===== config.mk =====
export PLATFORM = ihp-sg13g2
export DESIGN_NAME = pipeline_hazard_controller_flat
export DESIGN_NICKNAME = d
export VERILOG_FILES = /design/src/rtl/pipeline_ctrl_pkg.sv /design/src/rtl/pipeline_hazard_controller_if.sv /design/src/rtl/pipeline_hazard_controller_event_counter.sv /design/src/rtl/pipeline_hazard_controller.sv /design/src/flat_wrapper.sv
export SDC_FILE = /design/constraint.sdc
export NUM_CORES = 1
export LEC_CHECK = 0
export BUFFER_PORTS_ARGS = -buffer_cell sg13g2_buf_2
export CELL_PAD_IN_SITES_DETAIL_PLACEMENT = 1
export CELL_PAD_IN_SITES_GLOBAL_PLACEMENT = 2
export CORE_UTILIZATION = 38
export DETAILED_ROUTE_END_ITERATION = 12
export PLACE_DENSITY = 0.84
export RECOVER_POWER = 25
export SYNTH_ARGS = -nofsm -noshare
export SYNTH_HDL_FRONTEND = slang
export SYNTH_HIERARCHICAL = 1
export SYNTH_SLANG_ARGS = --single-unit

===== constraint.sdc =====
create_clock -name CLK -period 3.2 [get_ports CLK]
set_clock_uncertainty 0.15 [all_clocks]
set_input_delay 0.16 -clock CLK [delete_from_list [all_inputs] [get_ports CLK]]
set_output_delay 0.16 -clock CLK [all_outputs]
set_load 0.05 [all_outputs]

===== src/rtl/pipeline_ctrl_pkg.sv =====
// Shared definitions for the pipeline control slice: state encoding, field widths,
// the per-stage control bundle and the load-use compare.
package pipeline_ctrl_pkg;

  localparam logic RUN     = 1'b0;
  localparam logic MD_BUSY = 1'b1;

  typedef enum logic {
    ST_RUN     = RUN,
    ST_MD_BUSY = MD_BUSY
  } md_state_e;

  localparam int REG_IDX_W = 5;
  localparam int MD_CNT_W  = 8;

  localparam logic [31:0] NOP_INSTR = 32'h0000_0013;

  typedef struct packed {
    logic pc_stall;
    logic if_id_stall;
    logic id_ex_stall;
    logic ex_mem_stall;
    logic if_id_flush;
    logic id_ex_flush;
    logic ex_mem_bubble;
  } hazard_ctrl_t;

  // x0 is never a real producer, so a load targeting it cannot create a hazard.
  function automatic logic load_use_hit(
    input logic                 mem_read,
    input logic [REG_IDX_W-1:0] rd,
    input logic [REG_IDX_W-1:0] rs1,
    input logic [REG_IDX_W-1:0] rs2,
    input logic                 use_rs1,
    input logic                 use_rs2
  );
    return mem_read && (rd != '0) &&
           ((use_rs1 && (rs1 == rd)) || (use_rs2 && (rs2 == rd)));
  endfunction

endpackage


===== src/rtl/pipeline_hazard_controller_if.sv =====
// Hazard inputs from the pipeline and the stall/flush/bubble controls returned to it.
interface pipeline_hazard_controller_if
  import pipeline_ctrl_pkg::*;
#(
    parameter int CNT_WIDTH = 32
);

    logic                 BRANCH_SELECT;
    logic [REG_IDX_W-1:0] ID_RS1;
    logic [REG_IDX_W-1:0] ID_RS2;
    logic                 ID_USE_RS1;
    logic                 ID_USE_RS2;
    logic                 EX_MEM_READ;
    logic [REG_IDX_W-1:0] EX_RD;
    logic                 EX_MULDIV;
    logic                 DMEM_BUSY;

    logic                 PC_STALL;
    logic                 IF_ID_STALL;
    logic                 ID_EX_STALL;
    logic                 EX_MEM_STALL;
    logic                 IF_ID_FLUSH;
    logic                 ID_EX_FLUSH;
    logic                 EX_MEM_BUBBLE;
    logic [CNT_WIDTH-1:0] STALL_COUNT;
    logic [CNT_WIDTH-1:0] FLUSH_COUNT;

    // Pipeline side: reports hazards, consumes controls.
    modport master (
        output BRANCH_SELECT, ID_RS1, ID_RS2, ID_USE_RS1, ID_USE_RS2,
               EX_MEM_READ, EX_RD, EX_MULDIV, DMEM_BUSY,
        input  PC_STALL, IF_ID_STALL, ID_EX_STALL, EX_MEM_STALL,
               IF_ID_FLUSH, ID_EX_FLUSH, EX_MEM_BUBBLE, STALL_COUNT, FLUSH_COUNT
    );

    // Controller side.
    modport slave (
        input  BRANCH_SELECT, ID_RS1, ID_RS2, ID_USE_RS1, ID_USE_RS2,
               EX_MEM_READ, EX_RD, EX_MULDIV, DMEM_BUSY,
        output PC_STALL, IF_ID_STALL, ID_EX_STALL, EX_MEM_STALL,
               IF_ID_FLUSH, ID_EX_FLUSH, EX_MEM_BUBBLE, STALL_COUNT, FLUSH_COUNT
    );

endinterface


===== src/rtl/pipeline_hazard_controller_event_counter.sv =====
// Saturating event counter: counts qualifying cycles and sticks at all-ones.
module hazard_event_counter #(
    parameter int CNT_WIDTH = 32
) (
    input  logic                 clk,
    input  logic                 rst_n,
    input  logic                 inc,
    output logic [CNT_WIDTH-1:0] count
);

    localparam logic [CNT_WIDTH-1:0] ONE = {{(CNT_WIDTH-1){1'b0}}, 1'b1};

    logic [CNT_WIDTH-1:0] count_q;
    logic [CNT_WIDTH-1:0] count_d;

    always_comb begin
        count_d = count_q;
        if (inc && (count_q != '1)) begin
            count_d = count_q + ONE;
        end
    end

    always_ff @(posedge clk) begin
        if (!rst_n) begin
            count_q <= '0;
        end else begin
            count_q <= count_d;
        end
    end

    assign count = count_q;

endmodule


===== src/rtl/pipeline_hazard_controller.sv =====
// Stall/flush sequencer for the 5-stage pipeline: memory wait, MUL/DIV occupancy,
// taken branch and load-use, resolved by fixed priority in that order.
module pipeline_hazard_controller
  import pipeline_ctrl_pkg::*;
#(
    parameter int MD_LATENCY = 4,
    parameter int CNT_WIDTH  = 32
) (
    input  logic                       CLK,
    input  logic                       RESET,
    pipeline_hazard_controller_if.slave hz,
    output md_state_e                  dbg_state,
    output logic [MD_CNT_W-1:0]        dbg_md_cnt
);

    // Entry cycle plus the decrementing cycles give MD_LATENCY-1 stalls; the cycle at
    // md_cnt==0 lets the instruction advance. MD_LATENCY must lie in 2..255.
    localparam logic [MD_CNT_W-1:0] MD_LOAD = MD_CNT_W'(MD_LATENCY - 2);
    localparam logic [MD_CNT_W-1:0] MD_ONE  = MD_CNT_W'(1);

    md_state_e            state_q, state_d;
    logic [MD_CNT_W-1:0]  md_cnt_q, md_cnt_d;
    hazard_ctrl_t         ctrl;
    logic                 md_active;
    logic                 load_use;

    always_ff @(posedge CLK) begin
        if (!RESET) begin
            state_q  <= ST_RUN;
            md_cnt_q <= '0;
        end else begin
            state_q  <= state_d;
            md_cnt_q <= md_cnt_d;
        end
    end

    always_comb begin
        ctrl      = '0;
        state_d   = state_q;
        md_cnt_d  = md_cnt_q;
        md_active = ((state_q == ST_RUN) && hz.EX_MULDIV) ||
                    ((state_q == ST_MD_BUSY) && (md_cnt_q != '0));
        load_use  = load_use_hit(hz.EX_MEM_READ, hz.EX_RD, hz.ID_RS1, hz.ID_RS2,
                                 hz.ID_USE_RS1, hz.ID_USE_RS2);

        if (!RESET) begin
            ctrl = '0;
        end else if (hz.DMEM_BUSY) begin
            // Whole front of the pipe freezes; MUL/DIV progress freezes with it.
            ctrl.pc_stall     = 1'b1;
            ctrl.if_id_stall  = 1'b1;
            ctrl.id_ex_stall  = 1'b1;
            ctrl.ex_mem_stall = 1'b1;
        end else if (md_active) begin
            ctrl.pc_stall      = 1'b1;
            ctrl.if_id_stall   = 1'b1;
            ctrl.id_ex_stall   = 1'b1;
            ctrl.ex_mem_bubble = 1'b1;
            if (state_q == ST_RUN) begin
                state_d  = ST_MD_BUSY;
                md_cnt_d = MD_LOAD;
            end else begin
                md_cnt_d = md_cnt_q - MD_ONE;
            end
        end else begin
            // Release cycle: EX_MULDIV is still high here but must not retrigger.
            if (state_q == ST_MD_BUSY) begin
                state_d = ST_RUN;
            end
            if (hz.BRANCH_SELECT) begin
                ctrl.if_id_flush = 1'b1;
                ctrl.id_ex_flush = 1'b1;
            end else if (load_use) begin
                ctrl.pc_stall    = 1'b1;
                ctrl.if_id_stall = 1'b1;
                ctrl.id_ex_flush = 1'b1;
            end
        end
    end

    assign hz.PC_STALL      = ctrl.pc_stall;
    assign hz.IF_ID_STALL   = ctrl.if_id_stall;
    assign hz.ID_EX_STALL   = ctrl.id_ex_stall;
    assign hz.EX_MEM_STALL  = ctrl.ex_mem_stall;
    assign hz.IF_ID_FLUSH   = ctrl.if_id_flush;
    assign hz.ID_EX_FLUSH   = ctrl.id_ex_flush;
    assign hz.EX_MEM_BUBBLE = ctrl.ex_mem_bubble;

    assign dbg_state  = state_q;
    assign dbg_md_cnt = md_cnt_q;

    hazard_event_counter #(.CNT_WIDTH(CNT_WIDTH)) u_stall_cnt (
        .clk   (CLK),
        .rst_n (RESET),
        .inc   (ctrl.pc_stall),
        .count (hz.STALL_COUNT)
    );

    hazard_event_counter #(.CNT_WIDTH(CNT_WIDTH)) u_flush_cnt (
        .clk   (CLK),
        .rst_n (RESET),
        .inc   (ctrl.if_id_flush),
        .count (hz.FLUSH_COUNT)
    );

endmodule


===== src/flat_wrapper.sv =====
// flat-port wrapper written by rule: the top's interface ports become plain ports
module pipeline_hazard_controller_flat import pipeline_ctrl_pkg::*;
#(
    parameter int MD_LATENCY = 4,
    parameter int CNT_WIDTH  = 32
)
  (CLK, RESET, dbg_state, dbg_md_cnt, hz_BRANCH_SELECT, hz_ID_RS1, hz_ID_RS2, hz_ID_USE_RS1, hz_ID_USE_RS2, hz_EX_MEM_READ, hz_EX_RD, hz_EX_MULDIV, hz_DMEM_BUSY, hz_PC_STALL, hz_IF_ID_STALL, hz_ID_EX_STALL, hz_EX_MEM_STALL, hz_IF_ID_FLUSH, hz_ID_EX_FLUSH, hz_EX_MEM_BUBBLE, hz_STALL_COUNT, hz_FLUSH_COUNT);
  pipeline_hazard_controller_if #(.CNT_WIDTH(CNT_WIDTH)) hz_i ();
  input  logic CLK;
  input  logic RESET;
  output md_state_e dbg_state;
  output logic [MD_CNT_W-1:0] dbg_md_cnt;
  input wire logic [$bits(hz_i.BRANCH_SELECT)-1:0] hz_BRANCH_SELECT;
  input wire logic [$bits(hz_i.ID_RS1)-1:0] hz_ID_RS1;
  input wire logic [$bits(hz_i.ID_RS2)-1:0] hz_ID_RS2;
  input wire logic [$bits(hz_i.ID_USE_RS1)-1:0] hz_ID_USE_RS1;
  input wire logic [$bits(hz_i.ID_USE_RS2)-1:0] hz_ID_USE_RS2;
  input wire logic [$bits(hz_i.EX_MEM_READ)-1:0] hz_EX_MEM_READ;
  input wire logic [$bits(hz_i.EX_RD)-1:0] hz_EX_RD;
  input wire logic [$bits(hz_i.EX_MULDIV)-1:0] hz_EX_MULDIV;
  input wire logic [$bits(hz_i.DMEM_BUSY)-1:0] hz_DMEM_BUSY;
  output wire logic [$bits(hz_i.PC_STALL)-1:0] hz_PC_STALL;
  output wire logic [$bits(hz_i.IF_ID_STALL)-1:0] hz_IF_ID_STALL;
  output wire logic [$bits(hz_i.ID_EX_STALL)-1:0] hz_ID_EX_STALL;
  output wire logic [$bits(hz_i.EX_MEM_STALL)-1:0] hz_EX_MEM_STALL;
  output wire logic [$bits(hz_i.IF_ID_FLUSH)-1:0] hz_IF_ID_FLUSH;
  output wire logic [$bits(hz_i.ID_EX_FLUSH)-1:0] hz_ID_EX_FLUSH;
  output wire logic [$bits(hz_i.EX_MEM_BUBBLE)-1:0] hz_EX_MEM_BUBBLE;
  output wire logic [$bits(hz_i.STALL_COUNT)-1:0] hz_STALL_COUNT;
  output wire logic [$bits(hz_i.FLUSH_COUNT)-1:0] hz_FLUSH_COUNT;
  assign hz_i.BRANCH_SELECT = hz_BRANCH_SELECT;
  assign hz_i.ID_RS1 = hz_ID_RS1;
  assign hz_i.ID_RS2 = hz_ID_RS2;
  assign hz_i.ID_USE_RS1 = hz_ID_USE_RS1;
  assign hz_i.ID_USE_RS2 = hz_ID_USE_RS2;
  assign hz_i.EX_MEM_READ = hz_EX_MEM_READ;
  assign hz_i.EX_RD = hz_EX_RD;
  assign hz_i.EX_MULDIV = hz_EX_MULDIV;
  assign hz_i.DMEM_BUSY = hz_DMEM_BUSY;
  assign hz_PC_STALL = hz_i.PC_STALL;
  assign hz_IF_ID_STALL = hz_i.IF_ID_STALL;
  assign hz_ID_EX_STALL = hz_i.ID_EX_STALL;
  assign hz_EX_MEM_STALL = hz_i.EX_MEM_STALL;
  assign hz_IF_ID_FLUSH = hz_i.IF_ID_FLUSH;
  assign hz_ID_EX_FLUSH = hz_i.ID_EX_FLUSH;
  assign hz_EX_MEM_BUBBLE = hz_i.EX_MEM_BUBBLE;
  assign hz_STALL_COUNT = hz_i.STALL_COUNT;
  assign hz_FLUSH_COUNT = hz_i.FLUSH_COUNT;
  pipeline_hazard_controller #(.MD_LATENCY(MD_LATENCY), .CNT_WIDTH(CNT_WIDTH)) u_core (.CLK(CLK), .RESET(RESET), .hz(hz_i), .dbg_state(dbg_state), .dbg_md_cnt(dbg_md_cnt));
endmodule

* After elaboration in Yosys (flattened, before gate mapping) *
Cells that the tools add are included.

word-level totals
  logic and storage cells = 39
  register bits after elaboration = 73
  input bits = 23

operators by class
  bitwise logic cells = 2
  eq/ne operators = 4
  reduce and logical (&&, ||, !) cells = 13
  mux-type cells = 13
  add/sub/neg operators = 3

operators by type and width
  cell                                                                 number
  32-bit by 1-bit adder with 32-bit output (second input constant)     2
  32-bit != test (second input constant)                               2
  5-bit == test                                                        2
  1-bit logical AND                                                    8
  2-bit two-way mux                                                    4
  8-bit two-way mux                                                    1
  8-bit nonzero test                                                   1
  8-bit by 1-bit subtractor with 8-bit output (second input constant)  1
  7-bit two-way mux                                                    1
  3-bit two-way mux                                                    2
  1-bit two-way mux                                                    5
  5-bit nonzero test                                                   1
  1-bit logical OR                                                     2
  1-bit NOT                                                            2
  2-bit AND reduction                                                  1

* Longest topological paths before layout *
Gate-level depths: netlist of the first run.

  depth after elaboration = 10
  depth in mapped cells = 11
  depth with buffers taken out = 10

* Hierarchy *
The synthesis of the first run kept the hierarchy.

by module, submodules not included
  module                      area each (um^2)  instances  cells each
  hazard_event_counter        3104.4            2          187
  pipeline_hazard_controller  1300.8            1          93

* Worst setup path before layout of the first run *
Ideal clock, no wire load.

  path type = in2reg
  start point = input port hz_EX_RD[4]
  end point = register u_core.u_stall_cnt.count_q[13] (netlist: u_core/u_stall_cnt/count[13])
  data arrival time = 2.298 ns
  cell stages on the path = 11
  setup slack = 0.625 ns
  setup time = 0.126 ns
  path through = xor2_1 > nor4_1 > a22oi_1 > or2_1 > o21ai_1 > nand2_1 > nor4_2 > o21ai_1 > buf_4 > nand3b_1 > a21oi_1

on the way
  longest elaborated chain between the ends = 10

ends and longest elaborated chain
  element               RTL line                                        source
  start, declared       flat_wrapper.sv:19                              input wire logic [$bits(hz_i.EX_RD)-1:0] hz_EX_RD;
  5-bit == test         pipeline_ctrl_pkg.sv:38                         ((use_rs1 && (rs1 == rd)) || (use_rs2 && (rs2 == rd)));
  1-bit logical AND     pipeline_ctrl_pkg.sv:38
  1-bit logical OR      pipeline_ctrl_pkg.sv:38
  1-bit logical AND *   pipeline_ctrl_pkg.sv:37                         return mem_read && (rd != '0) &&
  2-bit two-way mux *   pipeline_hazard_controller.sv:73                end else if (load_use) begin
  2-bit two-way mux *   pipeline_hazard_controller.sv:70                if (hz.BRANCH_SELECT) begin
  2-bit two-way mux *   pipeline_hazard_controller.sv:54                end else if (md_active) begin
  3-bit two-way mux *   pipeline_hazard_controller.sv:48                end else if (hz.DMEM_BUSY) begin
  7-bit two-way mux *   pipeline_hazard_controller.sv:46                if (!RESET) begin
  1-bit logical AND *   pipeline_hazard_controller_event_counter.sv:18  if (inc && (count_q != '1)) begin
  end signal, assigned  pipeline_hazard_controller_event_counter.sv:27  count_q <= count_d;
  end, declared         pipeline_hazard_controller_event_counter.sv:13  logic [CNT_WIDTH-1:0] count_q;

Every way passes the cells marked *; elsewhere a longest branch is shown, timed or not.
A chain may end at the register's enable or synchronous reset.

* Worst setup path after layout of the first run *
  start point = register u_core.md_cnt_q[0] (netlist: u_core/dbg_md_cnt[0])
  end point = register u_core.u_flush_cnt.count_q[12] (netlist: u_core/u_flush_cnt/count[12])

on the way
  longest elaborated chain between the ends = 7

ends and longest elaborated chain
  element                 RTL line                                        source
  start, declared         pipeline_hazard_controller.sv:22                logic [MD_CNT_W-1:0] md_cnt_q, md_cnt_d;
  start signal, assigned  pipeline_hazard_controller.sv:33                md_cnt_q <= md_cnt_d;
  8-bit nonzero test      pipeline_hazard_controller.sv:42                ((state_q == ST_MD_BUSY) && (md_cnt_q != '0));
  1-bit logical AND       pipeline_hazard_controller.sv:42
  1-bit logical OR        pipeline_hazard_controller.sv:41                md_active = ((state_q == ST_RUN) && hz.EX_MULDIV) ||
  2-bit two-way mux       pipeline_hazard_controller.sv:54
  3-bit two-way mux       pipeline_hazard_controller.sv:48
  7-bit two-way mux       pipeline_hazard_controller.sv:46
  1-bit logical AND       pipeline_hazard_controller_event_counter.sv:18
  end signal, assigned    pipeline_hazard_controller_event_counter.sv:27
  end, declared           pipeline_hazard_controller_event_counter.sv:13

Every way passes these cells.

==> out/qor.txt, run 1 <==
Synth area leader -> dfrbpq_1
Skew-Pair Late Insertion Delay -> 0.29 ns
share of the synthesized area in the top cell type -> 0.4762
CTS sink cnt -> 73
first-pass GRT wire length -> 27.37 mm
Internal -> 2029 uW
multi-input logic area -> 3656 um^2
Max VDD drop -> 2.604 mV
ranking of synthesized cells by area -> dfrbpq_1 (48%), o21ai_1 (6.3%), a21oi_1 (5.0%)
die width -> 175.6 um
most frequent cells after synthesis -> dfrbpq_1 (73), o21ai_1 (52), a21oi_1 (41), nor2_1 (33)
crit path to -> u_core/u_flush_cnt/count[12]$_SDFFE_PN0P_
highest routed layer -> Metal4
Root Driver -> buf_8
Crit-path slowest cell -> nor4_2
crit path kind -> flip-flop to flip-flop
Seq cells post-synth -> 73
Slew Limit Fails -> 0
PortBufs -> 102
Register Area -> 3576 um^2
post-route ant nets -> 0
critical path launch point type -> flip-flop
final setup violation count -> 0
CTS clk-pin slew, worst paths -> 0.03 ns
largest net degree at the start of global routing -> 17
Tapcells -> 0
Filler cells -> 1326
overflow left after global routing -> 0
vias in the first global route -> 4075
failing checks -> fanout limit
MaxCap Viol Count -> 0
relative slew slack -> 0.8344
outcome -> complete, but fails checks
slowest stage delay, CP -> 0.32 ns
worst hold-check path type -> primary input to flip-flop
Critical Path RT -> 3.22 ns
sequential fraction of design power -> 0.515
Syn Inst Count -> 467
H-Tree Depth -> 4
Global Route Usage Sum -> 0.07660
placed wire-length estimate -> 13.22 mm
final WL -> 17.04 mm
switching pwr -> 395.4 uW
register area share after synthesis -> 0.4762
pins over their fanout limit -> 1
Area Overhead vs Synth -> 28.85%
wire length on Metal4 -> 327 um
clock period minus worst slack -> 2.704 ns
final antenna diode count -> 0
CTS tree -> done
Post-synth top flop -> dfrbpq_1
final net count -> 686
DRT iter0 DRCs -> 186
routability congestion estimate from global placement -> 0.4835
Worst Path Arrival -> 2.72 ns
Final period util -> 0.8451
crit-path cells -> nor4_2, nand3_1, a21oi_1, and2_1, and2_1, nand2_1, nor4_2, buf_1, o21ai_1, buf_1, buf_1, o21ai_1, a21oi_1
Mapped Area -> 7510 um^2
Worst Tran Pin Value -> 0.4153 ns
reg2reg setup slack -> 0.50 ns
I/O pins -> 103
first-pass iteration count of the detailed router -> 4
Num CTS Buffers -> 17
via count -> 3868
switching part of the total -> 0.1631
Metal2 wire length -> 9.975 mm
Comb power frac -> 0.041
share of layout cells above drive strength 1 -> 0.1602
total power -> 2425 uW
DIE HEIGHT -> 175.6 um
Residual DRC -> 0
post-cts resize count -> 0
num rows -> 36
Setup crit end kind -> flip-flop
Final Hold Vio Count -> 0
CP max FO -> 8
routed vias/inst -> 5.790
Setup TNS -> 0 ns
Reg2Reg Launch Point -> u_core/dbg_md_cnt[0]$_SDFFE_PN0P_
WL/cell -> 25.51 um
initial antenna violation count -> 0
most frequent cell after synthesis -> dfrbpq_1
Cell variety after synth -> 34
Static Leak -> 0.5755 uW
Metal3 WL post-DR -> 6.736 mm
power density of the placed cells -> 250.6 nW/um^2
Longest Clk Path Bufs -> 2
RR Endpoint -> u_core/u_flush_cnt/count[12]$_SDFFE_PN0P_
RSZ-0062 raised after global routing -> no
crit path from -> u_core/dbg_md_cnt[0]$_SDFFE_PN0P_
share of total power in the clock network -> 0.443
postcts setup bufs -> 0
synthesized area per cell -> 16.08 um^2
Die Area -> 30830 um^2
f_max -> 0.3698 GHz
core box area -> 19070 um^2
CP most frequent cell -> buf_1
Initial Utilization -> 0.3937
Ys Warns -> 6
r2r worst-path depth -> 13
-- power by group through the flow --
stage	sequential, uW	combinational [uW]	clock [uW]
global route	1250	111	1140
floorplan	1270	56.7	0
global placement	1260	96.5	0
CTS	1250	99.5	1100
finish	1250	100	1070
detailed placement	1260	98.1	0
-- registers in the layout, summed over array words and instances, names as in the netlist --
name / count
u_core/dbg_md_cnt: 8
u_core/u_stall_cnt/count: 32
u_core/u_flush_cnt/count: 32
u_core/dbg_state: 1
-- layer usage --
metal,GRT usage,vias to the layer above
Metal2,0.2073,1776
Metal3,0.1102,51
Metal4,0,0
Metal5,0,-
Metal1,-,2041
-- worst min path at each step --
| stage | startpoint | end | slack [ns] | cells past startpoint |
|---|---|---|---|---|
| after floorplan | hz_DMEM_BUSY | u_core/dbg_state$_SDFFE_PN0N_ | 0.09 | 1 |
| after global placement | u_core/u_stall_cnt/count[18]$_SDFFE_PN0P_ | u_core/u_stall_cnt/count[18]$_SDFFE_PN0P_ | 0.14 | 2 |
| after detailed placement | u_core/u_stall_cnt/count[18]$_SDFFE_PN0P_ | u_core/u_stall_cnt/count[18]$_SDFFE_PN0P_ | 0.16 | 2 |
| after CTS | hz_EX_MULDIV | u_core/dbg_md_cnt[2]$_SDFFE_PN0P_ | 0.08 | 4 |
| after global routing | RESET | u_core/u_flush_cnt/count[5]$_SDFFE_PN0P_ | 0.10 | 4 |
| final | RESET | u_core/u_stall_cnt/count[16]$_SDFFE_PN0P_ | 0.1 | 3 |
-- area by class of cell --
cell class / count / area share
Clock inverter: 7 / 0.003938
Timing Repair Buffer: 120 / 0.1029
Multi-Input combinational cell: 354 / 0.3778
Clock buffer: 17 / 0.07744
Inverter: 24 / 0.01350
Sequential cell: 73 / 0.3696
Tie cell: 73 / 0.05475
-- critical path, delay by kind of cell, from the launching register on --
kind	cells	cell delay [ns]
AO/OA/AOI/OAI	4	0.51
buffers and inverters	3	0.51
flip-flops	1	0.23
AND/OR/NAND/NOR	6	1.18
-- through the flow --
| step | hold slack (ns) | instances | worst slack [ns] | utilization | instance area, um^2 |
|---|---|---|---|---|---|
| floorplan | 0.08682 | 537 | 0.6252 | - | 8018 |
| global placement | 0.1430 | 643 | 0.5773 | 0.4688 | 8941 |
| detailed placement | 0.1609 | 643 | 0.5477 | 0.4688 | 8941 |
| CTS | 0.08436 | 668 | 0.5087 | 0.5109 | 9745 |
| global route | 0.1031 | 668 | 0.2211 | 0.5073 | 9676 |
| finish | 0.09596 | 668 | 0.4958 | 0.5073 | 9676 |
-- layout by cell type, fill, tap and decap left out, types with 4 or more instances in the layout --
cell      synthesis  routed
xnor2_1          12      12
nand4_1          24      24
nand3_1          24      24
o21ai_1          52      52
and4_2            4       4
nor2b_1           6       6
a21oi_1          41      41
buf_2             0      64
tiehi             3      73
nor2_1           33      33
buf_16            0      16
and2_1           27      27
nor3_1            7       7
or2_1             7       7
nor4_2            4       4
inv_1            24      31
or3_2            14      14
xor2_1           16      16
or3_1            11      11
nand3b_1          5       5
nand2_1          27      27
and3_1           11      11
dfrbpq_1         73      73
buf_1            10      55
a22oi_1           4       4
nand2b_1          8       8
-- cell families after synthesis --
kind of cell / Yosys count / share of synthesized area
AO/OA/AOI/OAI: 100 / 0.1237
XOR/XNOR: 28 / 0.05412
buffers and inverters: 37 / 0.03407
flip-flops: 73 / 0.4762
multiplexers: 3 / 0.007248
other: 3 / 0.002899
AND/OR/NAND/NOR: 223 / 0.3018
-- timing repair --
item / CTS / global route
setup endpoints to repair: 0 / 0
hold buffers: 1 / 0
hold endpoints to repair: 1 / 0
(Power assumes the default switching activity.)
==> inputs of run 2 (changes only) <==
CORE_UTILIZATION = 32   (was 38)
PLACE_DENSITY = 0.75   (was 0.84)
clock period = 2.25 ns   (was 3.2 ns; I/O delays follow)
==> out/qor.txt, run 2 (synthesis gave the netlist of run 1 again) <==
outcome -> complete, but fails checks
failing checks -> fanout limit
relative slew slack -> 0.8701
final net count -> 707
Area Overhead vs Synth -> 32.40%
CTS tree -> done
hold endpoint -> u_core/dbg_md_cnt[2]$_SDFFE_PN0P_
total power -> 3515 uW
Reg2Reg Launch Point -> u_core/dbg_md_cnt[3]$_SDFFE_PN0P_
CTS clk-pin slew, worst paths -> 0.03 ns
final antenna diode count -> 0
slowest stage delay, CP -> 0.21 ns
commonest cells after routing, fill and taps aside -> buf_1 (78), tiehi (73), dfrbpq_1 (69), buf_2 (67), o21ai_1 (52)
worst hold-check path type -> primary input to flip-flop
H-Tree Depth -> 4
CTS sink cnt -> 73
WL/cell -> 24.55 um
Max VDD drop -> 10.21 mV
Final period util -> 0.9444
Final Hold Vio Count -> 0
commonest non-fill, non-tap cell in the layout -> buf_1
share of layout cells above drive strength 1 -> 0.1722
crit-path cells -> nor4_2, nand3_1, a21oi_2, and2_1, and2_2, nand2_2, nor4_2, buf_2, buf_1, nand3_1, buf_4, or3_1, a21oi_1
overflow left after global routing -> 0
power density of the placed cells -> 353.5 nW/um^2
crit path kind -> flip-flop to flip-flop
pins over their fanout limit -> 1
clock period minus worst slack -> 2.125 ns
MaxCap Viol Count -> 0
Skew-Pair Late Insertion Delay -> 0.30 ns
num rows -> 40
routability congestion estimate from global placement -> 0.5527
worst hold slack -> 0.03538 ns
final WL -> 17.11 mm
Crit-path slowest cell -> dfrbpq_1
Filler cells -> 1677
first-pass GRT wire length -> 27.26 mm
largest net degree at the start of global routing -> 17
Initial Utilization -> 0.3254
RR Endpoint -> u_core/u_flush_cnt/count[24]$_SDFFE_PN0P_
Slew Limit Fails -> 0
Setup TNS -> 0 ns
Static Leak -> 0.8011 uW
Tapcells -> 0
Num CTS Buffers -> 17
post-route ant nets -> 0
DRT iter0 DRCs -> 180
Die Area -> 35420 um^2
placed wire-length estimate -> 13.30 mm
Residual DRC -> 0
DIE HEIGHT -> 188.2 um
first-pass iteration count of the detailed router -> 4
Worst Tran Pin Value -> 0.3257 ns
WHS Path Cells -> 4
CP max FO -> 5
critical path launch point type -> flip-flop
Hold Crit Start -> hz_EX_MULDIV
Global Route Usage Sum -> 0.06652
Core Util, Final -> 0.4308
core box area -> 23080 um^2
routed vias/inst -> 5.432
Critical Path RT -> 2.27 ns
vias in the first global route -> 4138
die width -> 188.2 um
Longest Clk Path Bufs -> 2
Root Driver -> buf_8
r2r worst-path depth -> 13
f_max -> 0.4706 GHz
Setup crit end kind -> flip-flop
reg2reg setup slack -> 0.13 ns
placed insts -> 655
Worst Path Arrival -> 2.14 ns
Final Non-Filler Cells -> 697
I/O pins -> 103
final setup violation count -> 0
PortBufs -> 102
via count -> 3786
initial antenna violation count -> 0
-- run 2: cell types whose count changed in the layout (fill, tap and decap cells not counted), moves of 2 or more --
cell and change:
buf_2 +3, buf_1 +23, nand2_1 -2, nand2_2 +2
dfrbpq_2 +4, dfrbpq_1 -4, dlygate4sd3_1 +2
-- run 2: timing repair --
| item | 4_1_cts | 5_1_grt |
|---|---|---|
| setup buffers | 2 | 5 |
| endpoints found under the setup margin | 3 | 21 |
| resized for setup | 0 | 4 |
| hold buffers | 3 | 0 |
| hold endpoints to repair | 4 | 0 |
| pin swaps | 1 | 4 |
-- run 2: stage by stage --
stage          setup WS (ns)  cell area, um^2
2_1_floorplan        -0.1326             8036
3_3_place_gp          0.1293             9045
3_5_place_dp         0.01195             9045
4_1_cts              0.04514             9956
5_1_grt             -0.04204             9943
6_report              0.1251             9943
-- run 2: critical path: cells and delay by family (launching register included) --
kind	cells	cell delay, ns
simple gates	8	1.10
compound gates	2	0.19
buf+inv	3	0.36
flops	1	0.21
-- run 2: how the worst max path moves through the flow --
stage                                           start                                         to  slack, ns  depth (start not counted)
finish              u_core/dbg_md_cnt[3]$_SDFFE_PN0P_  u_core/u_flush_cnt/count[24]$_SDFFE_PN0P_       0.13                         13
detailed placement  u_core/dbg_md_cnt[4]$_SDFFE_PN0P_  u_core/u_flush_cnt/count[10]$_SDFFE_PN0P_       0.01                         12
global placement    u_core/dbg_md_cnt[4]$_SDFFE_PN0P_  u_core/u_flush_cnt/count[12]$_SDFFE_PN0P_       0.13                         11
floorplan                                 hz_EX_RD[2]  u_core/u_stall_cnt/count[22]$_SDFFE_PN0P_      -0.13                         10
global route        u_core/dbg_md_cnt[3]$_SDFFE_PN0P_  u_core/u_flush_cnt/count[24]$_SDFFE_PN0P_      -0.04                         13
CTS                 u_core/dbg_md_cnt[4]$_SDFFE_PN0P_  u_core/u_flush_cnt/count[10]$_SDFFE_PN0P_       0.05                         13
-- run 2: cell type report --
type,count,area [um^2],area share
multi-input combinational,354,3674,0.3695
sequential,73,3583,0.3604
timing repair buffer,141,1179,0.1186
clock buffer,25,807.4,0.08120
tie,73,529.8,0.05328
inverter,24,130.6,0.01314
clock inverter,7,38.10,0.003832
-- run 2: power breakdown --
group	internal, uW	switching [uW]
clock	1110	476
combinational	50.1	97.5
sequential	1770	9.50
-- run 2: layer usage --
metal	global-route usage	up-vias	wire [um]
Metal3	0.1029	11	7498
Metal5	0	-	0
Metal1	-	2094	-
Metal4	0	0	26
Metal2	0.1708	1681	9589
==> inputs of run 3 (changes only) <==
CORE_ASPECT_RATIO = 1.75   (was not set)
MAX_ROUTING_LAYER = Metal4   (was not set)
TNS_END_PERCENT = 100   (was not set)
==> out/qor.txt, run 3 (synthesis gave the netlist of run 1 again) <==
outcome -> complete, but fails checks
failing checks -> fanout limit
Slew Limit Fails -> 0
pins over their fanout limit -> 1
I/O pins -> 103
switching part of the total -> 0.1659
Filler cells -> 1682
power density of the placed cells -> 352.5 nW/um^2
r2r worst-path depth -> 12
CTS clk-pin slew, worst paths -> 0.03 ns
clock period minus worst slack -> 2.068 ns
via count -> 3939
final WL -> 17.83 mm
first-pass iteration count of the detailed router -> 4
post-route ant nets -> 0
H-Tree Depth -> 4
total power -> 3517 uW
Worst Tran Pin Value -> 0.3205 ns
Num CTS Buffers -> 17
Initial Utilization -> 0.3254
first-pass GRT wire length -> 28.01 mm
share of layout cells above drive strength 1 -> 0.1743
commonest non-fill, non-tap cell in the layout -> buf_1
WL/cell -> 25.47 um
crit path kind -> flip-flop to flip-flop
routability congestion estimate from global placement -> 0.6583
Max VDD drop -> 4.455 mV
vias in the first global route -> 4103
Longest Clk Path Bufs -> 2
CP max FO -> 8
commonest cells after routing, fill and taps aside -> buf_1 (78), tiehi (73), buf_2 (69), dfrbpq_1 (69), o21ai_1 (52)
DRT iter0 DRCs -> 194
Die Area -> 35840 um^2
Static Leak -> 0.7967 uW
final setup violation count -> 0
routed vias/inst -> 5.627
critical path launch point type -> flip-flop
worst hold slack -> 0.03324 ns
initial antenna violation count -> 0
MaxCap Viol Count -> 0
Area Overhead vs Synth -> 32.86%
sequential fraction of design power -> 0.506
Final period util -> 0.9192
WHS Path Cells -> 4
DIE HEIGHT -> 237.7 um
largest net degree at the start of global routing -> 17
die width -> 150.8 um
f_max -> 0.4835 GHz
Tapcells -> 0
Critical Path RT -> 2.27 ns
relative slew slack -> 0.8722
Skew-Pair Late Insertion Delay -> 0.30 ns
final net count -> 710
CTS tree -> done
Setup crit end kind -> flip-flop
Comb power frac -> 0.043
final antenna diode count -> 0
placed wire-length estimate -> 13.98 mm
overflow left after global routing -> 0
Internal -> 2933 uW
Worst Path Arrival -> 2.09 ns
worst hold-check path type -> primary input to flip-flop
PortBufs -> 102
core box area -> 23080 um^2
Residual DRC -> 0
Global Route Usage Sum -> 0.09401
num rows -> 53
Final Hold Vio Count -> 0
Root Driver -> buf_8
CTS sink cnt -> 73
share of total power in the clock network -> 0.452
switching pwr -> 583.4 uW
==> run 3: timing repair <==
action,CTS,global route
setup buffers,0,11
endpoints found under the setup margin,0,23
hold buffers,4,0
endpoints found under the hold margin,4,0
gates resized for setup,0,6
==> run 3: final timing paths <==
check | from | endpoint | slack, ns
worst max-delay path | u_core/dbg_md_cnt[4]$_SDFFE_PN0P_ | u_core/u_flush_cnt/count[15]$_SDFFE_PN0P_ | 0.18
worst min-delay path | hz_EX_MULDIV | u_core/dbg_md_cnt[2]$_SDFFE_PN0P_ | 0.03
worst max register to register | u_core/dbg_md_cnt[4]$_SDFFE_PN0P_ | u_core/u_flush_cnt/count[15]$_SDFFE_PN0P_ | 0.18
worst min register to register | u_core/u_flush_cnt/count[18]$_SDFFE_PN0P_ | u_core/u_flush_cnt/count[18]$_SDFFE_PN0P_ | 0.16
==> run 3: layer usage <==
metal,global-route usage,wire length [um],up-vias
Metal5,-,0,-
Metal4,0,250,0
Metal3,0.09768,7152,49
Metal2,0.1836,10430,1780
Metal1,-,-,2110
==> run 3: final cells by class <==
cell class	instances	area (um^2)	area share
multi-input cells	354	3674	0.3682
flip-flops and latches	73	3583	0.3592
repair buffers	144	1214	0.1217
clock buffers	25	807.4	0.08092
tie cells	73	529.8	0.05310
inverters	24	130.6	0.01309
clock inverters	7	38.10	0.003819
==> run 3: power by group through the flow <==
stage          clock (uW)  combinational (uW)  sequential (uW)
2_1_floorplan           0                81.1             1810
3_3_place_gp            0                 142             1790
3_5_place_dp            0                 143             1790
4_1_cts              1630                 148             1780
5_1_grt              1690                 167             1780
6_report             1590                 150             1780
==> run 3: worst max-delay path, stage by stage (launching register included) <==
cell and delay [ns]:
dfrbpq_2 0.21, nor4_2 0.19, nand3_1 0.16, a21oi_2 0.11, and2_1 0.11, and2_2 0.14
nand2_2 0.08, nor4_2 0.15, buf_2 0.14, o21ai_1 0.09, buf_2 0.14, or3_2 0.19
a21oi_1 0.07
==> run 3: per-stage QoR <==
stage	setup WS (ns)	utilization	instance area [um^2]	setup TNS (ns)	cells
2_1_floorplan	-0.1326	-	8036	-1.605	537
5_1_grt	-0.01757	0.4323	9977	-0.05508	700
6_report	0.1817	0.4323	9977	0	700
3_5_place_dp	0.04588	0.3913	9030	0	653
4_1_cts	0.01558	0.4307	9941	0	689
3_3_place_gp	0.05336	0.3913	9030	0	653
